==> src/rtl/branch_update_queue_pkg.sv <==
// Shared types and defaults for the branch update queue.
// Entries carry the committed branch PC and its resolved direction.
package branch_update_queue_pkg;

    localparam int BU_QUEUE_DEPTH = 4;
    localparam int BU_PTR_BIT     = 2;
    localparam int BU_CNT_BIT     = 32;
    localparam int ADDR_W         = 32;

    typedef logic [ADDR_W-1:0] addr_t;

    typedef struct packed {
        addr_t pc;
        logic  jump;
    } bu_entry_t;

    localparam int ENTRY_W = $bits(bu_entry_t);

endpackage

==> src/rtl/branch_update_queue_fifo_core.sv <==
// Circular buffer with registered full/empty; head entry read combinationally.
// Push visible one edge later; pushes while full and pops while empty are ignored.
module bu_fifo_core
    import branch_update_queue_pkg::*;
#(
    parameter int DEPTH   = BU_QUEUE_DEPTH,
    parameter int PTR_BIT = BU_PTR_BIT
) (
    input  logic               clk,
    input  logic               rst,
    input  logic               push_vld,
    input  logic [ENTRY_W-1:0] push_dat,
    input  logic               pop_rdy,
    output logic [ENTRY_W-1:0] head_dat,
    output logic               full,
    output logic               empty
);

    localparam logic [PTR_BIT:0] DEPTH_CNT = (PTR_BIT+1)'(DEPTH);

    logic [PTR_BIT-1:0] head_q, head_d;
    logic [PTR_BIT-1:0] tail_q, tail_d;
    logic [PTR_BIT:0]   count_q, count_d;
    logic               full_q, full_d;
    logic               empty_q, empty_d;
    bu_entry_t          mem_q [DEPTH];
    bu_entry_t          mem_d [DEPTH];

    logic push_ok;
    logic pop_ok;

    assign push_ok = push_vld && !full_q;
    assign pop_ok  = pop_rdy && !empty_q;

    always_comb begin
        head_d  = head_q;
        tail_d  = tail_q;
        count_d = count_q;
        mem_d   = mem_q;

        if (push_ok) begin
            mem_d[tail_q] = bu_entry_t'(push_dat);
            tail_d        = tail_q + 1'b1;
        end
        if (pop_ok) begin
            head_d = head_q + 1'b1;
        end

        case ({push_ok, pop_ok})
            2'b10:   count_d = count_q + 1'b1;
            2'b01:   count_d = count_q - 1'b1;
            default: count_d = count_q;
        endcase

        // Flags are registered from the next count so full/empty never see pop_rdy.
        full_d  = (count_d == DEPTH_CNT);
        empty_d = (count_d == '0);
    end

    always_ff @(posedge clk or posedge rst) begin
        if (rst) begin
            head_q  <= '0;
            tail_q  <= '0;
            count_q <= '0;
            full_q  <= 1'b0;
            empty_q <= 1'b1;
        end else begin
            head_q  <= head_d;
            tail_q  <= tail_d;
            count_q <= count_d;
            full_q  <= full_d;
            empty_q <= empty_d;
        end
    end

    always_ff @(posedge clk) begin
        mem_q <= mem_d;
    end

    assign head_dat = mem_q[head_q];
    assign full     = full_q;
    assign empty    = empty_q;

endmodule

==> src/rtl/branch_update_queue.sv <==
// Queues committed branch outcomes for the predictor and keeps branch/mispredict stats.
// Entry usable one edge after commit; full_to_rob stalls commit, pdt_ready drains one per cycle.
module branch_update_queue
    import branch_update_queue_pkg::*;
#(
    parameter int QUEUE_DEPTH   = BU_QUEUE_DEPTH,
    parameter int QUEUE_PTR_BIT = BU_PTR_BIT,
    parameter int CNT_BIT       = BU_CNT_BIT
) (
    input  logic               clk,
    input  logic               rst,
    input  logic               commit_valid_from_rob,
    input  logic [31:0]        commit_pc_from_rob,
    input  logic               commit_jump_from_rob,
    input  logic               commit_mispredict_from_rob,
    output logic               full_to_rob,
    input  logic               pdt_ready,
    output logic               enable_sign_to_pdt,
    output logic               jump_sign_to_pdt,
    output logic [31:0]        jump_target_pc_to_pdt,
    output logic               overflow_flag,
    output logic [CNT_BIT-1:0] branch_cnt,
    output logic [CNT_BIT-1:0] mispredict_cnt
);

    bu_entry_t push_ent;
    bu_entry_t head_ent;
    logic      fifo_full;
    logic      fifo_empty;
    logic      fifo_pop;
    logic      push_acc;

    logic               overflow_q, overflow_d;
    logic [CNT_BIT-1:0] branch_cnt_q, branch_cnt_d;
    logic [CNT_BIT-1:0] mispredict_cnt_q, mispredict_cnt_d;

    assign push_ent.pc   = commit_pc_from_rob;
    assign push_ent.jump = commit_jump_from_rob;

    assign push_acc = commit_valid_from_rob && !fifo_full;
    assign fifo_pop = enable_sign_to_pdt && pdt_ready;

    bu_fifo_core #(
        .DEPTH   (QUEUE_DEPTH),
        .PTR_BIT (QUEUE_PTR_BIT)
    ) u_fifo (
        .clk      (clk),
        .rst      (rst),
        .push_vld (commit_valid_from_rob),
        .push_dat (push_ent),
        .pop_rdy  (fifo_pop),
        .head_dat (head_ent),
        .full     (fifo_full),
        .empty    (fifo_empty)
    );

    always_comb begin
        overflow_d       = overflow_q;
        branch_cnt_d     = branch_cnt_q;
        mispredict_cnt_d = mispredict_cnt_q;

        // A commit while full is lost even if the head drains this cycle.
        if (commit_valid_from_rob && fifo_full) begin
            overflow_d = 1'b1;
        end
        if (push_acc) begin
            branch_cnt_d = branch_cnt_q + 1'b1;
            if (commit_mispredict_from_rob) begin
                mispredict_cnt_d = mispredict_cnt_q + 1'b1;
            end
        end
    end

    always_ff @(posedge clk or posedge rst) begin
        if (rst) begin
            overflow_q       <= 1'b0;
            branch_cnt_q     <= '0;
            mispredict_cnt_q <= '0;
        end else begin
            overflow_q       <= overflow_d;
            branch_cnt_q     <= branch_cnt_d;
            mispredict_cnt_q <= mispredict_cnt_d;
        end
    end

    // Storage is not reset, so head data is masked while nothing is queued.
    assign enable_sign_to_pdt    = !fifo_empty;
    assign jump_sign_to_pdt      = fifo_empty ? 1'b0 : head_ent.jump;
    assign jump_target_pc_to_pdt = fifo_empty ? 32'h0 : head_ent.pc;
    assign full_to_rob           = fifo_full;
    assign overflow_flag         = overflow_q;
    assign branch_cnt            = branch_cnt_q;
    assign mispredict_cnt        = mispredict_cnt_q;

endmodule

==> config.mk <==
export PLATFORM = asap7
export DESIGN_NAME = branch_update_queue
export DESIGN_NICKNAME = d
export VERILOG_FILES = /design/src/rtl/branch_update_queue_pkg.sv /design/src/rtl/branch_update_queue_fifo_core.sv /design/src/rtl/branch_update_queue.sv
export SDC_FILE = /design/constraint.sdc
export NUM_CORES = 1
export LEC_CHECK = 0
export BUFFER_PORTS_ARGS = -buffer_cell BUFx2_ASAP7_75t_R
export CORE_MARGIN = 1.5
export CORE_UTILIZATION = 59
export CORNER = TC
export CTS_CLUSTER_SIZE = 30
export DETAILED_ROUTE_END_ITERATION = 8
export MAX_ROUTING_LAYER = M5
export PLACE_DENSITY_LB_ADDON = 0.15
export SYNTH_ARGS = -nofsm -noshare
export SYNTH_HDL_FRONTEND = slang
export SYNTH_SLANG_ARGS = --single-unit
export TNS_END_PERCENT = 20
==> constraint.sdc <==
# times in ps, capacitances in fF
create_clock -name clk -period 490 [get_ports clk]
set_clock_uncertainty 5 [all_clocks]
set_input_delay 98 -clock clk [delete_from_list [all_inputs] [get_ports clk]]
set_output_delay 98 -clock clk [all_outputs]
set_load 10 [all_outputs]
Word level (Yosys, flattened, before mapping) --
Cells that the tools add are included.
Storage, ports and cells: logic and storage cells 48, output and inout bits 100, register bits 206
Cells by class: multiplexer cells 9, magnitude comparators 3, $add $sub $neg 6, bitwise logic cells 2, reduce and logical (&&, ||, !) cells 9, equal/unequal tests 3
Operators by type and width (number):
- 132-bit bitwise mux | 1
- 33-bit two-way mux | 3
- 33-bit binary-select mux with 2-bit select | 1
- 33-bit demux with 2-bit select | 1
- 32-bit by 1-bit adder with 32-bit output (second input constant) | 2
- 32-bit two-way mux | 1
- 3-bit >= comparator (second input constant) | 2
- 2-bit inverter with 3-bit output | 2
- 3-bit case mux with 2 select lines | 1
- 1-bit logical AND | 5
- 2-bit by 1-bit adder with 2-bit output (second input constant) | 2
- 3-bit by 1-bit adder with 3-bit output (second input constant) | 1
- 3-bit equality test (second input constant) | 1
- 3-bit logical NOT | 1
- 3-bit by 1-bit < comparator with 1-bit output (second input constant) | 1
- 3-bit by 1-bit subtractor with 3-bit output (second input constant) | 1
- 2-bit by 1-bit equality test with 1-bit output (second input constant) | 1
- 2-bit equality test (second input constant) | 1
- 1-bit logical NOT | 2
- 2-bit AND reduction | 1
- 1-bit two-way mux | 1

Depth between registers and ports, before layout --
Gate-level depths: netlist of run 1.
depth in word-level cells 6, mapped depth 6, mapped depth without buffers 4

By module --
From an unflattened synthesis of run 1, not the netlist that was laid out.
Unflattened totals: cell total of the unflattened synthesis 1068, area, all modules 144.138 um2
By module, submodules not included:
- bu_fifo_core | sequential area each 41.903 um2, cells an instance 728, instances 1, area an instance 93.093 um2
- branch_update_queue | sequential area each 24.640 um2, cells an instance 340, instances 1, area an instance 51.045 um2

Worst setup path before layout of run 1 --
OpenSTA, ideal clock, no wires.
path kind reg2out, start point reg u_fifo.head_q[0], end point out jump_target_pc_to_pdt[29], arrival time 224.3 ps, setup slack 162.7 ps, required time 387.0 ps, cell stages (with the launch flop) 6, path through DFFASRHQNx1 -> BUFx2 -> BUFx2 -> BUFx2 -> OA211x2 -> OA21x2
Between the ends: longest elaborated chain between the ends 5
Ends and longest elaborated chain:
- start: declaration | RTL line branch_update_queue_fifo_core.sv:21 | logic [PTR_BIT-1:0] head_q, head_d;
- start signal: assignment | RTL line branch_update_queue_fifo_core.sv:62 | head_q <= '0;
- start signal: assignment | RTL line branch_update_queue_fifo_core.sv:68 | head_q <= head_d;
- 2-bit inverter with 3-bit output (implied by the code) | RTL line branch_update_queue_fifo_core.sv:80 | assign head_dat = mem_q[head_q];
- 33-bit binary-select mux with 2-bit select | RTL line branch_update_queue_fifo_core.sv:80
- 33-bit two-way mux (implied by the code) (2 in series) | RTL line branch_update_queue_fifo_core.sv:80
- 32-bit two-way mux | RTL line branch_update_queue.sv:89 | assign jump_target_pc_to_pdt = fifo_empty ? 32'h0 : head_ent.pc;
- end: declaration | RTL line branch_update_queue.sv:20 | output logic [31:0] jump_target_pc_to_pdt,
Every way passes these cells. The select of a mux whose other input is x is not followed.

Worst setup path after layout of run 1 --
start point reg u_fifo.head_q[0], end point out jump_target_pc_to_pdt[22]
Same word-level chain as after synthesis.

==> results by group, run 1 <==
Outcome
  – Result of the run: finished, final reports clean

Clock network
  – Clock sink count: 206
  – Cts bufs inserted: 25
  – Latest clock arrival within the worst-skew pair: 98 ps
  – TritonCTS clock tree: built
  – Clock transition at the registers of the reported paths: 17 ps
  – Clock Root Buffer: BUFx4_ASAP7_75t_R
  – Deepest level of the CTS H-tree: 1
  – Clock Tree Buf Depth: 3
  – Hold-fix buffers, CTS: 0

Floorplan
  – FP Rows: 56
  – Overall die height: 18.50 um
  – Std-Cell Core Area: 233.5 um^2
  – Initial core utilization: 60.70%
  – Floorplan die width: 18.50 um
  – Number of top-level pins: 138
  – Die area: 342.2 um^2

Power
  – Standby leakage power: 125.6 nW
  – Power per cell area: 17530 nW/um^2
  – Worst VDD drop: 10.05 mV

Route
  – M2 Routed Length: 1078 um
  – Detail-routed net length per standard cell: 1.924 um
  – Via count: 9422
  – DR pass1 iterations: 6
  – Number of nets with antenna violations after routing: 0
  – Routed length on M3: 1184 um
  – Ratio of routed vias to standard cells: 6.913
  – DRC violations left: 0
  – Total wire length: 2622 um
  – WL M4: 234 um
  – Number of DRC violations after detailed-routing iteration 0: 271

Synth
  – Largest family of logic cells by synthesized area: simple AND/OR/NAND/NOR gates
  – Proportion of netlist area held by the largest area contributor: 27.15%
  – Adder and majority gate portion of the synthesized area: 0%
  – Post-synthesis async set-or-reset flop share: 35.92%
  – Count of distinct cell types in the synthesized netlist: 25
  – Leading register cell type out of synthesis: DFFHQNx1_ASAP7_75t_R
  – Syn. warnings: 1
  – Top cells by count, synth: 140 x NOR2x1_ASAP7_75t_R, 139 x INVx1_ASAP7_75t_R, 134 x AO21x1_ASAP7_75t_R
  – Synthesized instance count: 1043
  – Yosys reg bits: 206
  – Post-synthesis share of cell area spent on xor and xnor gates: 7.066%
  – Count leader, synth: NOR2x1_ASAP7_75t_R
  – Fraction of the mapped netlist area in simple logic gates: 21.34%
  – Area contributors post-synth: DFFHQNx1_ASAP7_75t_R 27%, DFFASRHQNx1_ASAP7_75t_R 20%, NOR2x1_ASAP7_75t_R 8.6%, AO21x1_ASAP7_75t_R 8.3%, XNOR2x2_ASAP7_75t_R 6.4%
  – Share of the synthesized area in compound gates (AO/OA/AOI/OAI): 17.15%
  – Cell taking the most area after synthesis: DFFHQNx1_ASAP7_75t_R
  – Mean instance size in the synthesized netlist: 0.1359 um^2
  – Proportion of synthesized chip area in sequential cells: 46.95%
  – Post-synthesis instance area: 141.7 um^2

GRT
  – First-pass GRT wire length: 4202 um
  – Pin count of the biggest net entering global routing: 89
  – Via count of the first global-routing pass: 8577
  – Global Route Usage Sum: 11.83%
  – GR Overflow Total: 0

Place
  – Instance area at placement: 155.1 um^2
  – Number of port buffers: 137
  – Gpl congestion: 0.5901
  – Final HPWL DP: 1828 um

STA
  – Final setup viols: 0
  – Min Clock Period, post-route: 468.5 ps
  – RSZ-0062 raised after global routing: false
  – Highest clock rate: 2.134 GHz
  – Relative slew slack: 37.23%
  – Slew at the pin closest to its max-slew limit: 200.9 ps
  – Max-slew violation count: 0
  – TNS Setup: 0 ps
  – Number of hold violations in the final report: 0
  – Tcrit/Tclk final: 95.62%

Worst setup path
  – Worst path top cell family by delay: buffers and inverters
  – WP data arrival: 366 ps
  – Crit-path max cell delay: 65 ps
  – Crit path max fanout: 46
  – Buffers and inverters on the worst path: 2
  – Worst path required time: 387 ps
  – Crit path kind: register to primary output
  – Type of element capturing the critical path: primary output
  – Critical path's slowest cell: DFFASRHQNx1_ASAP7_75t_R
  – Cell-by-cell listing of the critical path: BUFx3, NAND2x1, OA211x2, OA21x2, BUFx2
  – Startpoint type of the worst setup path: register

Final layout
  – Final Cell Area: 162.0 um^2
  – Count of fill cells added during filler insertion: 1298
  – Area growth, synth to finish: 14.30%
  – Antenna diode instance count: 0
  – Number of nets in the final layout: 1270
  – Fraction of layout instances using a drive strength above 1: 30.14%

Min path
  – Type of the most critical hold path: input pin to register

Flow run
  – Max-cap check violation count: 0
==> per-stage QoR <==
step	std cells	util, %	hold slack [ps]	total power [mW]	setup WS, ps
after global routing	1363	69.38	12.16	2.937	8.192
after CTS	1363	69.35	18.02	2.854	4.047
final	1363	69.38	19.21	2.841	21.46
after detailed placement	1317	66.43	62.60	2.429	106.7
after floorplan	1116	-	60.78	2.224	104.0
after global placement	1317	66.43	62.43	2.420	111.5
==> logic make-up after synthesis <==
family | Yosys count
other | 1
buffers and inverters | 200
AOI/OAI and AO/OA | 245
DFF | 206
and+or+nand+nor | 329
xor gates and xnor gates | 62
==> power by group <==
part / leakage (nW) / switching, mW / total, mW / internal, mW
clock: 9.05 / 0.180 / 0.430 / 0.250
sequential: 42.2 / 0.164 / 0.965 / 0.801
combinational: 74.3 / 0.852 / 1.45 / 0.593
==> registers in the layout (all words and copies together), names as in the netlist <==
| signal | count |
|---|---|
| u_fifo.count_q | 3 |
| u_fifo.empty | 1 |
| u_fifo.tail_q | 2 |
| branch_cnt | 32 |
| overflow_flag | 1 |
| u_fifo.head_q | 2 |
| u_fifo.full | 1 |
| mispredict_cnt | 32 |
| u_fifo.mem_q | 132 |
==> worst register-to-register path, stage delays in order (launching register included) <==
cell,delay [ps]
DFFASRHQNx1_ASAP7_75t_R,74
AND2x2_ASAP7_75t_R,42
AND3x1_ASAP7_75t_R,84
BUFx10_ASAP7_75t_R,63
NOR2x1_ASAP7_75t_R,23
AO21x1_ASAP7_75t_R,24
==> final timing paths <==
| kind | cells past startpoint | slack [ps] | endpoint | startpoint |
|---|---|---|---|---|
| max | 5 | 21 | jump_target_pc_to_pdt[22] | u_fifo.head_q[0] |
| min | 2 | 19 | u_fifo.mem_q[48] | commit_pc_from_rob[14] |
| max reg2reg | 5 | 166 | u_fifo.mem_q[106] | u_fifo.full |
| min reg2reg | 2 | 63 | overflow_flag | overflow_flag |
| max in group asynchronous | 3 | 332 | branch_cnt[24] | rst |
| min in group asynchronous | 2 | 40 | mispredict_cnt[1] | rst |
==> cells in the final DEF, fill, tap and decap left out, types with 57 or more instances in the layout <==
| master | n |
|---|---|
| OA211x2_ASAP7_75t_R | 66 |
| TIEHIx1_ASAP7_75t_R | 74 |
| DFFASRHQNx1_ASAP7_75t_R | 74 |
| INVx1_ASAP7_75t_R | 137 |
| XNOR2x2_ASAP7_75t_R | 57 |
| AO21x1_ASAP7_75t_R | 134 |
| BUFx2_ASAP7_75t_R | 139 |
| NOR2x1_ASAP7_75t_R | 140 |
| DFFHQNx1_ASAP7_75t_R | 132 |
| NAND2x1_ASAP7_75t_R | 68 |
==> metal layers <==
metal | global-route usage [%] | share of wire [%]
M2 | 22.51 | 41
M3 | 17.00 | 45
M4 | 2.308 | 8.9
M5 | 2.822 | 4.8
M6 | - | 0
M7 | - | 0
==> timing repair <==
item                                    CTS  global route
endpoints found under the setup margin    0            33
setup buffers                             0             0
resized for setup                         0             2
==> layout make-up <==
| class | instances | area [um^2] | area share [%] |
|---|---|---|---|
| clock buffers | 41 | 6.444 | 3.978 |
| clock inverters | 5 | 0.3645 | 0.2250 |
| inverters | 139 | 6.109 | 3.771 |
| multi-input cells | 636 | 64.63 | 39.89 |
| flip-flops and latches | 206 | 66.54 | 41.07 |
| well taps | 112 | 3.266 | 2.016 |
| tie cells | 74 | 3.237 | 1.998 |
| repair buffers | 150 | 11.42 | 7.046 |
(Power assumes the default switching activity.)
==> inputs of run 2 (changes only) <==
--- a/config.mk
+++ b/config.mk
@@ -12,8 +12,11 @@
 export CTS_CLUSTER_SIZE = 30
 export DETAILED_ROUTE_END_ITERATION = 8
 export MAX_ROUTING_LAYER = M5
-export PLACE_DENSITY_LB_ADDON = 0.15
+export PLACE_DENSITY_LB_ADDON = 0.1
+export SLEW_MARGIN = 15
 export SYNTH_ARGS = -nofsm -noshare
 export SYNTH_HDL_FRONTEND = slang
+export SYNTH_HIERARCHICAL = 1
+export SYNTH_MINIMUM_KEEP_SIZE = 0
 export SYNTH_SLANG_ARGS = --single-unit
 export TNS_END_PERCENT = 20
==> results by group, run 2 <==
Synth
  – Post-synthesis async set-or-reset flop share: 35.92%
  – Proportion of netlist area held by the largest area contributor: 26.70%
  – Yosys reg bits: 206
  – Top cells by count, synth: 177 x NOR2x1_ASAP7_75t_R, 158 x AO21x1_ASAP7_75t_R, 142 x INVx1_ASAP7_75t_R
  – Mean instance size in the synthesized netlist: 0.1350 um^2
  – Syn. warnings: 33
  – Count leader, synth: NOR2x1_ASAP7_75t_R
  – Area contributors post-synth: DFFHQNx1_ASAP7_75t_R 27%, DFFASRHQNx1_ASAP7_75t_R 19%, NOR2x1_ASAP7_75t_R 11%, AO21x1_ASAP7_75t_R 9.6%, XNOR2x2_ASAP7_75t_R 6.8%
  – Cell taking the most area after synthesis: DFFHQNx1_ASAP7_75t_R
  – Proportion of synthesized chip area in sequential cells: 46.17%
  – Count of distinct cell types in the synthesized netlist: 33
  – Post-synthesis instance area: 144.1 um^2
  – Leading register cell type out of synthesis: DFFHQNx1_ASAP7_75t_R
  – Synthesized instance count: 1068

Floorplan
  – FP Rows: 57
  – Overall die height: 18.63 um
  – Floorplan die width: 18.63 um
  – Number of top-level pins: 138
  – Std-Cell Core Area: 240.2 um^2
  – Initial core utilization: 60.01%
  – Die area: 347.1 um^2

Worst setup path
  – Cell-by-cell listing of the critical path: BUFx8, NAND2x1, OA211x2, AO21x1, AND2x2, BUFx2
  – Critical path's slowest cell: DFFASRHQNx1_ASAP7_75t_R
  – Worst path top cell family by delay: buffers and inverters
  – Crit path kind: register to primary output
  – Type of element capturing the critical path: primary output
  – Startpoint type of the worst setup path: register
  – Worst path required time: 387 ps
  – Buffers and inverters on the worst path: 2
  – WP data arrival: 370 ps
  – Crit-path max cell delay: 62 ps
  – Register-to-register setup slack: 106 ps
  – Crit path max fanout: 86

STA
  – RSZ-0062 raised after global routing: false
  – Slew at the pin closest to its max-slew limit: 210.6 ps
  – TNS Setup: 0 ps
  – Tcrit/Tclk final: 96.51%
  – Min Clock Period, post-route: 472.9 ps
  – Max-slew violation count: 0
  – Relative slew slack: 34.17%
  – Number of hold violations in the final report: 0
  – Highest clock rate: 2.115 GHz
  – Final setup viols: 0

Place
  – Gpl congestion: 0.5722
  – Number of port buffers: 137
  – Final HPWL DP: 1668 um
  – Instance area at placement: 156.2 um^2

Route
  – Total wire length: 2544 um
  – DRC violations left: 0
  – Number of DRC violations after detailed-routing iteration 0: 251
  – Ratio of routed vias to standard cells: 6.639
  – Via count: 9201
  – DR pass1 iterations: 4
  – Number of nets with antenna violations after routing: 0
  – Detail-routed net length per standard cell: 1.835 um

Final layout
  – Register Area: 66.54 um^2
  – Fraction of layout instances using a drive strength above 1: 30.11%
  – Area growth, synth to finish: 12.23%
  – Number of nets in the final layout: 1297
  – Count of fill cells added during filler insertion: 1334
  – Area of combinational cells with multiple inputs: 65.49 um^2
  – Most frequent cells in the layout: 177 x NOR2x1_ASAP7_75t_R, 158 x AO21x1_ASAP7_75t_R, 144 x INVx1_ASAP7_75t_R
  – Final Cell Area: 161.8 um^2
  – Max FFs per register: 132
  – Most frequent standard cell in the layout excluding fill and tap cells: NOR2x1_ASAP7_75t_R
  – Register with the most flip-flops: u_fifo/mem_q
  – Antenna diode instance count: 0

Power
  – Standby leakage power: 117.2 nW
  – Power per cell area: 18380 nW/um^2
  – Worst VDD drop: 10.61 mV

Clock network
  – Hold-fix buffers, CTS: 0
  – Clock Root Buffer: BUFx4_ASAP7_75t_R
  – Cts bufs inserted: 25
  – Clock sink count: 206
  – Deepest level of the CTS H-tree: 1
  – Latest clock arrival within the worst-skew pair: 96 ps
  – Clock transition at the registers of the reported paths: 16 ps
  – Clock Tree Buf Depth: 3
  – TritonCTS clock tree: built

GRT
  – Via count of the first global-routing pass: 8543
  – Global Route Usage Sum: 11.27%
  – First-pass GRT wire length: 4042 um
  – Pin count of the biggest net entering global routing: 87
  – GR Overflow Total: 0

Min path
  – Type of the most critical hold path: input pin to asynchronous set/reset pin

Flow run
  – Max-cap check violation count: 0

Outcome
  – Result of the run: finished, final reports clean
[run 2: power breakdown]
group | internal (mW) | total, mW | leakage [nW] | switching (mW)
clock | 0.199 | 0.369 | 7.07 | 0.170
combinational | 0.665 | 1.59 | 66.7 | 0.924
sequential | 0.841 | 1.01 | 43.4 | 0.173
total | 1.71 | 2.97 | 117 | 1.27
[run 2: metal layers]
metal  vias to the layer above  track usage [%]  wire length (um)  share of wire (%)
M2                        4909            20.96              1071                 42
M1                        3757                -                 -                  -
M5                           0            3.163               147                5.8
M6                           0                -                 0                  0
M3                         423            16.34              1137                 45
M7                           -                -                 0                  0
M4                         112            2.138               188                7.4
[run 2: per-stage QoR]
stage	hold slack (ps)	cells	utilization (%)	power (mW)	setup WS [ps]
floorplan	57.72	1140	-	2.438	108.6
global placement	62.17	1346	65.05	2.611	94.73
detailed placement	63.51	1346	65.05	2.621	90.38
CTS	16.99	1386	67.33	2.985	8.769
global route	14.00	1386	67.35	3.071	3.949
finish	17.26	1386	67.35	2.973	17.09
[run 2: layout make-up]
class	instances	area share, %
multi-input combinational	660	40.49
tap	114	2.055
inverter	144	3.921
clock buffer	35	3.218
tie	74	2.001
clock inverter	5	0.1712
sequential	206	41.14
timing repair buffer	148	7.012
[run 2: logic make-up after synthesis]
kind of cell,count (synthesis),synth area share [%]
xor+xnor,64,7.152
simple gates,354,22.33
compound gates,242,15.95
other cells,2,0.06069
flops,206,46.17
buf+inv,200,8.335
[run 2: worst paths after layout]
path | endpoint | cells past startpoint | startpoint
worst max register to register | branch_cnt[31] | 5 | u_fifo/full
min in group clk | u_fifo/mem_q[8] | 2 | commit_pc_from_rob[7]
worst min-delay path | u_fifo/full | 2 | rst
worst max-delay path | jump_target_pc_to_pdt[28] | 6 | u_fifo/head_q[0]
max in group asynchronous | branch_cnt[10] | 3 | rst
worst min register to register | branch_cnt[7] | 1 | branch_cnt[7]
[run 2: what timing repair did]
action,CTS,global route
resized for setup,0,2
setup buffers,0,0
setup endpoints to repair,0,20
==> inputs of run 3 (changes only) <==
--- a/config.mk
+++ b/config.mk
@@ -13,6 +13,7 @@
 export DETAILED_ROUTE_END_ITERATION = 8
 export MAX_ROUTING_LAYER = M5
 export PLACE_DENSITY_LB_ADDON = 0.1
+export RECOVER_POWER = 25
 export SLEW_MARGIN = 15
 export SYNTH_ARGS = -nofsm -noshare
 export SYNTH_HDL_FRONTEND = slang
==> results by group, run 3 (synthesis gave the netlist of run 2 again) <==
Worst setup path
  – Worst path required time: 387 ps
  – Type of element capturing the critical path: primary output
  – WP data arrival: 369 ps
  – Startpoint type of the worst setup path: register
  – Crit path max fanout: 86
  – Crit path kind: register to primary output

STA
  – Min Clock Period, post-route: 472.0 ps
  – Number of hold violations in the final report: 0
  – Slew at the pin closest to its max-slew limit: 401.9 ps
  – Final setup viols: 0
  – Tcrit/Tclk final: 96.32%
  – RSZ-0062 raised after global routing: false
  – Max-slew violation count: 49
  – Highest clock rate: 2.119 GHz
  – Relative slew slack: -25.58%
  – TNS Setup: 0 ps

Power
  – Worst VDD drop: 10.63 mV
  – Standby leakage power: 116.4 nW
  – Power Total: 2.975 mW
  – Power per cell area: 18420 nW/um^2

GRT
  – Global Route Usage Sum: 11.27%
  – Via count of the first global-routing pass: 8543
  – Pin count of the biggest net entering global routing: 87
  – GR Overflow Total: 0
  – First-pass GRT wire length: 4042 um

Clock network
  – Clock Tree Buf Depth: 3
  – Clock Root Buffer: BUFx4_ASAP7_75t_R
  – Clock sink count: 206
  – Latest clock arrival within the worst-skew pair: 95 ps
  – TritonCTS clock tree: built
  – Deepest level of the CTS H-tree: 1
  – Hold-fix buffers, CTS: 0
  – Cts bufs inserted: 25
  – Clock transition at the registers of the reported paths: 16 ps

Final layout
  – Post-route core utilization: 67.24%
  – Fraction of layout instances using a drive strength above 1: 29.95%
  – Area growth, synth to finish: 12.05%
  – Most frequent standard cell in the layout excluding fill and tap cells: NOR2x1_ASAP7_75t_R
  – Number of nets in the final layout: 1297
  – Max FFs per register: 132
  – Antenna diode instance count: 0
  – Register with the most flip-flops: u_fifo/mem_q
  – Most frequent cells in the layout: 177 x NOR2x1_ASAP7_75t_R, 158 x AO21x1_ASAP7_75t_R, 145 x INVx1_ASAP7_75t_R, 145 x BUFx2_ASAP7_75t_R, 132 x DFFHQNx1_ASAP7_75t_R

Route
  – Number of DRC violations after detailed-routing iteration 0: 248
  – M2 Routed Length: 1073 um
  – DR pass1 iterations: 3
  – Via count: 9200
  – WL M4: 186 um
  – DRC violations left: 0
  – Total wire length: 2540 um
  – Ratio of routed vias to standard cells: 6.638
  – Number of nets with antenna violations after routing: 0
  – Routed length on M3: 1131 um
  – Detail-routed net length per standard cell: 1.833 um

Floorplan
  – Overall die height: 18.63 um
  – Number of top-level pins: 138
  – FP Rows: 57
  – Die area: 347.1 um^2
  – Initial core utilization: 60.01%
  – Std-Cell Core Area: 240.2 um^2
  – Floorplan die width: 18.63 um

Min path
  – Type of the most critical hold path: input pin to asynchronous set/reset pin

Flow run
  – Max-cap check violation count: 0

Place
  – Gpl congestion: 0.5722
  – Final HPWL DP: 1668 um
  – Number of port buffers: 137

Outcome
  – Failing checks: slew limit
  – Result of the run: finished, violations left
-- run 3: worst paths after layout --
| kind | from | endpoint | slack, ps | cells past startpoint |
|---|---|---|---|---|
| worst max-delay path | u_fifo/head_q[0] | jump_target_pc_to_pdt[28] | 18 | 6 |
| worst min-delay path | rst | u_fifo/full | 17 | 2 |
| worst max register to register | u_fifo/full | branch_cnt[31] | 106 | 5 |
| worst min register to register | branch_cnt[7] | branch_cnt[7] | 62 | 1 |
| max in group asynchronous | rst | branch_cnt[10] | 214 | 3 |
| min in group clk | commit_pc_from_rob[10] | u_fifo/mem_q[11] | 22 | 2 |
-- run 3: power breakdown --
| part | switching [mW] | total [mW] | internal [mW] |
|---|---|---|---|
| Clock | 0.169 | 0.369 | 0.199 |
| Combinational | 0.923 | 1.59 | 0.668 |
| Sequential | 0.173 | 1.01 | 0.841 |
| Total | 1.27 | 2.98 | 1.71 |
-- run 3: critical path, cell delays in order, from the launching register on --
cell and delay [ps]:
DFFASRHQNx1_ASAP7_75t_R 62, BUFx8_ASAP7_75t_R 55, NAND2x1_ASAP7_75t_R 30, OA211x2_ASAP7_75t_R 31, AO21x1_ASAP7_75t_R 16, AND2x2_ASAP7_75t_R 19, BUFx2_ASAP7_75t_R 37
-- run 3: layout make-up --
cell class                 count  area (um^2)
fill                        1335        78.67
multi-input combinational    660        65.48
timing repair buffer         148        11.11
clock inverter                 5       0.2770
sequential                   206        66.54
tie                           74        3.237
clock buffer                  35        5.205
tap                          114        3.324
inverter                     144        6.328
-- run 3: metrics by stage --
stage	hold slack (ps)	std cells	instance area, um^2	setup slack, ps
floorplan	57.72	1140	147.3	108.6
global placement	62.17	1346	156.2	94.73
detailed placement	63.51	1346	156.2	90.38
CTS	16.99	1386	161.7	8.769
global route	12.55	1386	161.5	3.949
finish	16.50	1386	161.5	18.04
-- run 3: metal layers --
layer	part of all wire, %	vias up	track usage, %
M5	5.8	0	3.163
M2	42	4905	20.96
M3	45	422	16.34
M7	0	-	-
M6	0	0	-
M1	-	3757	-
M4	7.3	116	2.138
-- run 3: timing repair --
item | in CTS | in global routing
gates resized for setup | 0 | 2
setup buffers | 0 | 0
setup endpoints to repair | 0 | 20
